File: src/rtl/countdown_timer_if.sv
// Purpose : Groups the control inputs and status outputs of countdown_timer.
// Ports   : en_i/start_i/stop_i/load_value_i drive the timer (master side);
//           count_o/busy_o/done_o/expired_o report its state (slave side).
interface countdown_timer_if #(
    parameter int WIDTH = 5
) ();

    logic             en_i;          // prescaled tick, decrement enable
    logic             start_i;       // single-cycle load-and-go strobe
    logic             stop_i;        // abort, hold count, return to idle
    logic [WIDTH-1:0] load_value_i;  // interval to count down from
    logic [WIDTH-1:0] count_o;       // registered counter value
    logic             busy_o;        // high while counting
    logic             done_o;        // one-cycle expiry pulse
    logic             expired_o;     // level, high while sitting in DONE

    // Scheduler / game FSM side.
    modport master (
        output en_i,
        output start_i,
        output stop_i,
        output load_value_i,
        input  count_o,
        input  busy_o,
        input  done_o,
        input  expired_o
    );

    // Timer side.
    modport slave (
        input  en_i,
        input  start_i,
        input  stop_i,
        input  load_value_i,
        output count_o,
        output busy_o,
        output done_o,
        output expired_o
    );

endinterface

File: src/rtl/countdown_timer.sv
// Purpose : Loadable down-counter that paces snake movement / timeouts; signals
//           expiry with a one-cycle done pulse and a sticky expired level.
// Ports   : clk_i, rst_i (async, active-high) plus tmr (countdown_timer_if.slave).
// Latency : start at edge N -> count=load_value, busy=1 from N+1; with en held
//           high, count=0 and done=1 at N+1+load_value (N+1 for a zero load).
// Config  : define COUNTDOWN_AUTORELOAD_EN to reload the interval on expiry and
//           keep running instead of parking in DONE.
module countdown_timer #(
    parameter int WIDTH = 5
) (
    input  logic              clk_i,
    input  logic              rst_i,
    countdown_timer_if.slave  tmr
);

    typedef enum logic [1:0] {
        S_IDLE = 2'd0,
        S_RUN  = 2'd1,
        S_DONE = 2'd2
    } state_t;

    localparam logic [WIDTH-1:0] CNT_ZERO = '0;
    localparam logic [WIDTH-1:0] CNT_ONE  = WIDTH'(1);

    state_t           state_q, state_d;
    logic [WIDTH-1:0] count_q, count_d;
    logic             done_q,  done_d;
`ifdef COUNTDOWN_AUTORELOAD_EN
    // Interval captured at start, reused on every expiry while running.
    logic [WIDTH-1:0] reload_q, reload_d;
`endif

    logic             busy;
    logic             expired;

    // ------------------------------------------------------------------
    // State register
    // ------------------------------------------------------------------
    always_ff @(posedge clk_i or posedge rst_i) begin
        if (rst_i) begin
            state_q  <= S_IDLE;
            count_q  <= CNT_ZERO;
            done_q   <= 1'b0;
`ifdef COUNTDOWN_AUTORELOAD_EN
            reload_q <= CNT_ZERO;
`endif
        end else begin
            state_q  <= state_d;
            count_q  <= count_d;
            done_q   <= done_d;
`ifdef COUNTDOWN_AUTORELOAD_EN
            reload_q <= reload_d;
`endif
        end
    end

    // ------------------------------------------------------------------
    // Next-state logic. Priority: stop > start > en.
    // ------------------------------------------------------------------
    always_comb begin
        state_d  = state_q;
        count_d  = count_q;
        done_d   = 1'b0;
`ifdef COUNTDOWN_AUTORELOAD_EN
        reload_d = reload_q;
`endif

        case (state_q)
            S_IDLE, S_DONE: begin
                if (tmr.stop_i) begin
                    // count is already 0 in DONE and held in IDLE
                    state_d = S_IDLE;
                end else if (tmr.start_i) begin
                    count_d  = tmr.load_value_i;
`ifdef COUNTDOWN_AUTORELOAD_EN
                    reload_d = tmr.load_value_i;
`endif
                    // A zero interval expires at once rather than running.
                    if (tmr.load_value_i == CNT_ZERO) begin
                        state_d = S_DONE;
                        done_d  = 1'b1;
                    end else begin
                        state_d = S_RUN;
                    end
                end
            end

            S_RUN: begin
                if (tmr.stop_i) begin
                    state_d = S_IDLE;
                end else if (tmr.start_i) begin
                    // Restart; the en of this cycle is deliberately dropped.
                    count_d  = tmr.load_value_i;
`ifdef COUNTDOWN_AUTORELOAD_EN
                    reload_d = tmr.load_value_i;
`endif
                    if (tmr.load_value_i == CNT_ZERO) begin
                        state_d = S_DONE;
                        done_d  = 1'b1;
                    end
                end else if (tmr.en_i) begin
                    if (count_q > CNT_ONE) begin
                        count_d = count_q - CNT_ONE;
                    end else begin
                        // Expiry. The <=1 test also keeps a stray 0 from
                        // wrapping, so the counter can never go below zero.
                        done_d = 1'b1;
`ifdef COUNTDOWN_AUTORELOAD_EN
                        // reload_q is non-zero here: zero loads never enter RUN.
                        count_d = reload_q;
`else
                        count_d = CNT_ZERO;
                        state_d = S_DONE;
`endif
                    end
                end
            end

            default: begin
                state_d = S_IDLE;
                count_d = CNT_ZERO;
            end
        endcase
    end

    // ------------------------------------------------------------------
    // Output decode (from registered state only, so outputs are glitch-free)
    // ------------------------------------------------------------------
    always_comb begin
        busy    = 1'b0;
        expired = 1'b0;
        case (state_q)
            S_RUN:   busy    = 1'b1;
            S_DONE:  expired = 1'b1;
            default: ;
        endcase
    end

    assign tmr.count_o   = count_q;
    assign tmr.done_o    = done_q;
    assign tmr.busy_o    = busy;
    assign tmr.expired_o = expired;

endmodule

File: src/flat_wrapper.sv
// flat-port wrapper written by rule: the top's interface ports become plain ports
module countdown_timer_flat 
#(
    parameter int WIDTH = 5
)
  (clk_i, rst_i, tmr_en_i, tmr_start_i, tmr_stop_i, tmr_load_value_i, tmr_count_o, tmr_busy_o, tmr_done_o, tmr_expired_o);
  countdown_timer_if #(.WIDTH(WIDTH)) tmr_i ();
  input  logic clk_i;
  input  logic rst_i;
  input wire logic [$bits(tmr_i.en_i)-1:0] tmr_en_i;
  input wire logic [$bits(tmr_i.start_i)-1:0] tmr_start_i;
  input wire logic [$bits(tmr_i.stop_i)-1:0] tmr_stop_i;
  input wire logic [$bits(tmr_i.load_value_i)-1:0] tmr_load_value_i;
  output wire logic [$bits(tmr_i.count_o)-1:0] tmr_count_o;
  output wire logic [$bits(tmr_i.busy_o)-1:0] tmr_busy_o;
  output wire logic [$bits(tmr_i.done_o)-1:0] tmr_done_o;
  output wire logic [$bits(tmr_i.expired_o)-1:0] tmr_expired_o;
  assign tmr_i.en_i = tmr_en_i;
  assign tmr_i.start_i = tmr_start_i;
  assign tmr_i.stop_i = tmr_stop_i;
  assign tmr_i.load_value_i = tmr_load_value_i;
  assign tmr_count_o = tmr_i.count_o;
  assign tmr_busy_o = tmr_i.busy_o;
  assign tmr_done_o = tmr_i.done_o;
  assign tmr_expired_o = tmr_i.expired_o;
  countdown_timer #(.WIDTH(WIDTH)) u_core (.clk_i(clk_i), .rst_i(rst_i), .tmr(tmr_i));
endmodule
File: config.mk
export PLATFORM = asap7
export DESIGN_NAME = countdown_timer_flat
export DESIGN_NICKNAME = d
export VERILOG_FILES = /design/src/rtl/countdown_timer_if.sv /design/src/rtl/countdown_timer.sv /design/src/flat_wrapper.sv
export SDC_FILE = /design/constraint.sdc
export NUM_CORES = 1
export LEC_CHECK = 0
export BUFFER_PORTS_ARGS = -buffer_cell BUFx2_ASAP7_75t_R
export CORE_UTILIZATION = 49
export CORNER = TC
export CTS_CLUSTER_SIZE = 25
export DETAILED_ROUTE_END_ITERATION = 10
export PLACE_DENSITY = 0.76
export SLEW_MARGIN = 0
export SYNTH_ARGS = -nofsm -noshare
export SYNTH_HDL_FRONTEND = slang
export SYNTH_SLANG_ARGS = --single-unit
File: constraint.sdc
# times in ps, capacitances in fF
create_clock -name clk_i -period 410 [get_ports clk_i]
set_clock_uncertainty 10 [all_clocks]
set_input_delay 20.5 -clock clk_i [delete_from_list [all_inputs] [get_ports clk_i]]
set_output_delay 20.5 -clock clk_i [all_outputs]
set_load 0.5 [all_outputs]
==> results.cfg, run 1 <==
[status]
status = finished clean

[logic_synthesis]
avgSynthCellArea_sq_um = 0.131
syn_inst = 62
ys_ff_latch = 8
syn_area_sq_um = 8.11
yosysWarningCount = 1
ys_types = 26
yosysSeqAreaShare = 0.374

[clocking]
clock-sinks = 8
htree_levels = 1
clk_path_buf_depth = 2
numCtsBuffers = 3
cts_root_buf = BUFx2
cts_tree = done
clkLatencyLatePin_ps = 38
clk_pin_slew_ps = 16

[drt]
wire_per_inst_um = 1.36
wl_m4_um = 24
detail_route.vias_per_cell = 5.91
antenna_left = 0
drc_errors = 0
drt_wl_total_um = 161
wl_m2_um = 59
drt_iter0_drc = 0
drt-pass1-iter-count = 1
m3WireLength_um = 70
num_vias = 697

[critical_path]
cpLargestDelayFamily = simple AND/OR/NAND/NOR gates
reg2reg_depth = 5
reg2reg_to = u_core.tmr.count_o[3]
required_ps = 422
cp_slowest_cell = DFFASRHQNx1
worstPathCellList = AND4x1 > OR4x2 > NOR2x2 > AO32x1 > AO22x2
critPathLaunch = u_core.tmr.count_o[2]
cpPeakStageDelay_ps = 78
endpoint_kind = flip-flop
worstSetupPathDepth = 5
cp_num_buf_inv = 0
crit_type = reg2reg
critPathLaunchType = flip-flop
r2r-start = u_core.tmr.count_o[2]
crit_end = u_core.tmr.count_o[3]
worst-path-max-fanout = 6
ff2ff_setup_slack_ps = 150
crit_arrival_ps = 272

[cells_and_area]
diodes = 0
seq_area_sq_um = 3.03
final_cell_mix = BUFx2, INVx1, DFFASRHQNx1, TIEHIx1, AO21x1
fillers = 84
fin_nets = 102
syn_to_final_growth_pct = 32.6
final_util = 0.711
final_common_cell = BUFx2
fin_area_sq_um = 10.7
drive_above_1_share = 0.400
multi_input_area_sq_um = 4.37

[global_routing]
top_usage_layer = M2
grt_pass1_wl_um = 277
grtUsageTotal = 0.0618
grt_pass1_vias = 682
use_m3 = 0.112
use_m2 = 0.126
groute.layer.m4.usage = 0.0322
grt_max_degree = 11
grt.overflow.total = 0

[pwr]
p_per_area_nw_per_um2 = 6410
vdd_ir_drop_max_uv = 2080
leakagePower_nw = 6.78

[sta]
slew-limit-headroom = 0.714
finalSetupTns_ps = 0
setup_viol = 0
hold_viol_final = 0
finalMaxSlewViolations = 0
timing.fmax_mhz = 3850
fin_crit_sh = 0.634
rsz0062_at_grt = false
min_period_ps = 260
worst_slew_pin_slew_ps = 91.6

[floorplanning]
initial_core_util = 0.537
rows = 14
core-area_sq_um = 15.1
fp.dieH_um = 6.07
io_pins = 18
die_area_sq_um = 36.8
dieWidth_um = 6.07

[place]
port_buffers = 17
place_congestion = 0.492
dp_hpwl_um = 126
dpl_cell_area_sq_um = 10.4

[job]
cap_violations = 0

[hold_path]
min_path_type = in2async
[metal layers]
| metal | vias up | share of wire |
|---|---|---|
| M5 | 0 | 0.043 |
| M2 | 364 | 0.37 |
| M4 | 11 | 0.15 |
| M3 | 54 | 0.43 |
| M7 | - | 0 |
| M6 | 0 | 0 |
| M1 | 268 | - |
[synthesized netlist by cell type]
| cell type | count | area, sq um |
|---|---|---|
| AND2x2 | 4 | 0.350 |
| AO21x1 | 7 | 0.612 |
| AO22x1 | 2 | 0.262 |
| AOI211x1 | 1 | 0.175 |
| DFFASRHQNx1 | 8 | 3.03 |
| NOR2x1 | 1 | 0.0875 |
| NOR2x2 | 2 | 0.292 |
| OR4x1 | 3 | 0.306 |
| OAI21x1 | 2 | 0.233 |
| TIEHIx1 | 1 | 0.0437 |
| INVx3 | 1 | 0.0729 |
| AO22x2 | 2 | 0.292 |
| INVx2 | 1 | 0.0583 |
| NAND2x2 | 1 | 0.146 |
| NAND3x1 | 1 | 0.160 |
| AOI21x1 | 2 | 0.233 |
| INVx1 | 10 | 0.437 |
| OR3x2 | 1 | 0.102 |
| OR4x2 | 1 | 0.117 |
| OR3x1 | 1 | 0.0875 |
| AND3x1 | 1 | 0.0875 |
| AND4x1 | 2 | 0.204 |
| NAND2x1 | 2 | 0.175 |
| AO32x1 | 3 | 0.350 |
| BUFx3 | 1 | 0.0875 |
| AO21x2 | 1 | 0.102 |
[state kept, by name, summed over array words and instances, names as in the netlist]
register,flops
u_core.tmr.count_o,5
u_core.state_q,2
u_core.tmr.done_o,1
[how the worst min path moves through the flow]
stage	end	slack, ps	cells after the start
after floorplan	u_core.state_q[0]	6	1
after global placement	u_core.tmr.count_o[0]	28	2
after detailed placement	u_core.tmr.count_o[0]	27	2
after CTS	u_core.state_q[0]	0.9	3
after global routing	u_core.tmr.count_o[0]	1	3
final	u_core.state_q[0]	0.06	3
[cells by family after synthesis]
| family | Yosys count | synth area share |
|---|---|---|
| buffers and inverters | 13 | 0.0809 |
| AND/OR/NAND/NOR | 20 | 0.261 |
| other | 1 | 0.00540 |
| flip-flops | 8 | 0.374 |
| AO/OA/AOI/OAI | 20 | 0.279 |
[worst register-to-register path: cells and delay by family (launching register included)]
family / cells / stage delay [ps]
compound gates: 2 / 49
simple gates: 3 / 107
flops: 1 / 78
[per-stage QoR]
step / std cells / power, mW / hold WS, ps / setup slack, ps
after CTS: 118 / 0.0690 / 0.880 / 151
after detailed placement: 113 / 0.0535 / 27.1 / 153
after global routing: 118 / 0.0716 / 1.20 / 141
after floorplan: 69 / 0.0455 / 6.08 / 164
final: 118 / 0.0688 / 0.0631 / 150
after global placement: 113 / 0.0533 / 27.6 / 153
[repair_timing]
item,in CTS,in global routing
hold buffers,2,0
endpoints found under the hold margin,9,0
endpoints found under the setup margin,0,0
gates resized for setup,0,0
setup buffers,0,0
[where the power goes]
| part | switching [mW] | leakage (nW) | internal [mW] |
|---|---|---|---|
| Clock | 0.00788 | 0.205 | 0.00749 |
| Combinational | 0.0124 | 5.27 | 0.0135 |
| Sequential | 0.00521 | 1.30 | 0.0224 |
[final cells by class]
type	count	share of cell area
multi-input cells	40	0.407
flip-flops and latches	8	0.282
repair buffers	19	0.129
well taps	28	0.0760
inverters	12	0.0529
tie cells	8	0.0326
clock buffers	3	0.0204
Power figures use the tool's default switching activity.
==> run 2: changes to the inputs <==
--- a/config.mk
+++ b/config.mk
@@ -5,7 +5,9 @@
 export SDC_FILE = /design/constraint.sdc
 export NUM_CORES = 1
 export LEC_CHECK = 0
+export ABC_AREA = 1
 export BUFFER_PORTS_ARGS = -buffer_cell BUFx2_ASAP7_75t_R
+export CORE_ASPECT_RATIO = 0.75
 export CORE_UTILIZATION = 49
 export CORNER = TC
 export CTS_CLUSTER_SIZE = 25
==> constraint.sdc (replaced) <==
# times in ps, capacitances in fF
create_clock -name clk_i -period 215 [get_ports clk_i]
set_clock_uncertainty 10 [all_clocks]
set_input_delay 10.75 -clock clk_i [delete_from_list [all_inputs] [get_ports clk_i]]
set_output_delay 10.75 -clock clk_i [all_outputs]
set_load 0.5 [all_outputs]
==> run 2 against run 1 <==
The flow now finishes with violations (setup timing). Global-route usage grew 1.1 points. Via count grew 44%. Wire length grew 63%. Sequential cell count is the same. Sequential share of layout area shrank 9.9 points. Critical path type unchanged.
==> results.cfg, run 2 <==
[floorplanning]
die_area_sq_um = 46.5
io_pins = 18
initial_core_util = 0.507
dieWidth_um = 7.55
core-area_sq_um = 22.3
rows = 15
fp.dieH_um = 6.16

[clocking]
numCtsBuffers = 3
clkLatencyLatePin_ps = 38
cts_root_buf = BUFx2
clk_path_buf_depth = 2
htree_levels = 1
clk_pin_slew_ps = 15
cts_tree = done
clock-sinks = 8

[logic_synthesis]
ys_ff_latch = 8
yosysSeqAreaShare = 0.268
synth_common_cells = INVx1, NOR2x1, NAND2x1
yosysWarningCount = 1
synth_area_leaders = DFFASRHQNx1, NOR2x1, NAND2x1
netlist.area_leader.share = 0.268
ys_types = 19
synthArstFlopShare = 1.00
syn_inst = 101
yosysTopAreaCell = DFFASRHQNx1
synth_flop_cell = DFFASRHQNx1
syn_area_sq_um = 11.3
avgSynthCellArea_sq_um = 0.112

[critical_path]
reg2reg_depth = 7
crit_type = reg2reg
r2r-start = u_core.state_q[1]
crit_arrival_ps = 236
critPathLaunchType = flip-flop
ff2ff_setup_slack_ps = -10
endpoint_kind = flip-flop
worst-path-max-fanout = 5
required_ps = 225
reg2reg_to = u_core.state_q[0]

[drt]
wire_per_inst_um = 1.45
drc_errors = 0
detail_route.vias_per_cell = 5.51
drt_wl_total_um = 263
antenna_left = 0
num_vias = 1003
drt_iter0_drc = 12
m3WireLength_um = 132
wl_m2_um = 98
wl_m4_um = 23
drt-pass1-iter-count = 2

[pwr]
p_per_area_nw_per_um2 = 11500
leakagePower_nw = 13.0
vdd_ir_drop_max_uv = 5310

[hold_path]
min-delay-start = tmr_en_i
holdPathEnd = u_core.tmr.done_o
min_path_type = in2reg
hold_depth = 4

[cells_and_area]
diodes = 0
final_common_cell = BUFx2
fin_nets = 164
final_cell_mix = BUFx2, INVx1, NOR2x1
seq_area_sq_um = 3.03
fin_area_sq_um = 16.6
fillers = 106
multi_input_area_sq_um = 7.49
largest_reg_flops = 5
drive_above_1_share = 0.401
final_cells = 182
final_util = 0.742
syn_to_final_growth_pct = 46.4

[job]
cap_violations = 0

[sta]
slew-limit-headroom = 0.779
finalSetupTns_ps = -60.5
rsz0062_at_grt = true
setup_viol = 9
hold_ws_ps = 5.51
min_period_ps = 225
timing.fmax_mhz = 4440
worst_slew_pin_slew_ps = 70.6
finalMaxSlewViolations = 0
fin_crit_sh = 1.05
hold_viol_final = 0
fin_ws_ps = -10.4

[place]
dpl_cell_area_sq_um = 14.8
port_buffers = 17
dp_hpwl_um = 205
place_congestion = 0.484
dp_cells = 167

[status]
violations = setup timing
status = finished with violations

[global_routing]
grtUsageTotal = 0.0725
grt_pass1_wl_um = 425
grt_pass1_vias = 975
grt.overflow.total = 0
grt_max_degree = 9
[run 2: cell count changes after synthesis, moves of 4 or more]
cell     delta
NOR2x1     +18
NAND2x1    +14
INVx1       +9
AOI21x1     +7
AO21x1      -6
OAI21x1     +4
[run 2: cell families (layout without fill, tap and decap cells)]
logic type	count (synthesis)	count (layout)	share of synthesized area
flip-flops	8	8	0.268
buffers and inverters	22	65	0.0928
AO/OA/AOI/OAI	16	17	0.162
XOR/XNOR	2	2	0.0284
AND/OR/NAND/NOR	52	52	0.445
other	1	8	0.00387
[run 2: critical path, cell delays in order, from the launching register on]
cell,delay (ps)
DFFASRHQNx1,70
BUFx3,28
NOR2x2,16
NOR2x1,22
NAND2x1,14
NOR2x1,18
OAI21x1,14
NAND2x1,15
[run 2: final cells by class]
| class | instances | area share |
|---|---|---|
| inverter | 22 | 0.0643 |
| tie | 8 | 0.0211 |
| multi-input combinational | 71 | 0.452 |
| timing repair buffer | 40 | 0.213 |
| tap | 30 | 0.0528 |
| clock buffer | 3 | 0.0132 |
| sequential | 8 | 0.183 |
[run 2: through the flow]
step	setup WS, ps	power (mW)
after CTS	-13.7	0.185
after floorplan	-28.8	0.114
final	-10.4	0.191
after global routing	-17.0	0.197
after global placement	-18.1	0.144
after detailed placement	-29.3	0.146
[run 2: timing repair]
action,in CTS,in global routing
resized for setup,6,7
setup buffers,5,5
pin swaps,1,11
setup endpoints to repair,10,10
endpoints found under the hold margin,8,0
hold buffers,2,0
gates cloned,1,0
[run 2: power breakdown]
part | switching (mW) | leakage (nW) | internal [mW]
Clock | 0.0154 | 0.205 | 0.0143
Sequential | 0.00675 | 1.37 | 0.0443
Combinational | 0.0556 | 11.4 | 0.0543
[run 2: worst max-delay path by stage]
stage	startpoint	endpoint	depth (start not counted)
floorplan	u_core.state_q[0]	u_core.tmr.count_o[0]	4
global placement	u_core.state_q[0]	u_core.tmr.count_o[3]	4
detailed placement	u_core.state_q[0]	u_core.tmr.count_o[0]	4
CTS	u_core.state_q[0]	u_core.tmr.count_o[1]	6
global route	u_core.state_q[0]	u_core.tmr.count_o[0]	7
finish	u_core.state_q[1]	u_core.state_q[0]	7
[run 2: per-layer routing]
| metal | track usage | share of wire |
|---|---|---|
| M3 | 0.158 | 0.50 |
| M2 | 0.144 | 0.37 |
| M5 | 0.0166 | 0.030 |
| M6 | 0 | 0 |
| M7 | 0 | 0 |
| M4 | 0.0327 | 0.087 |
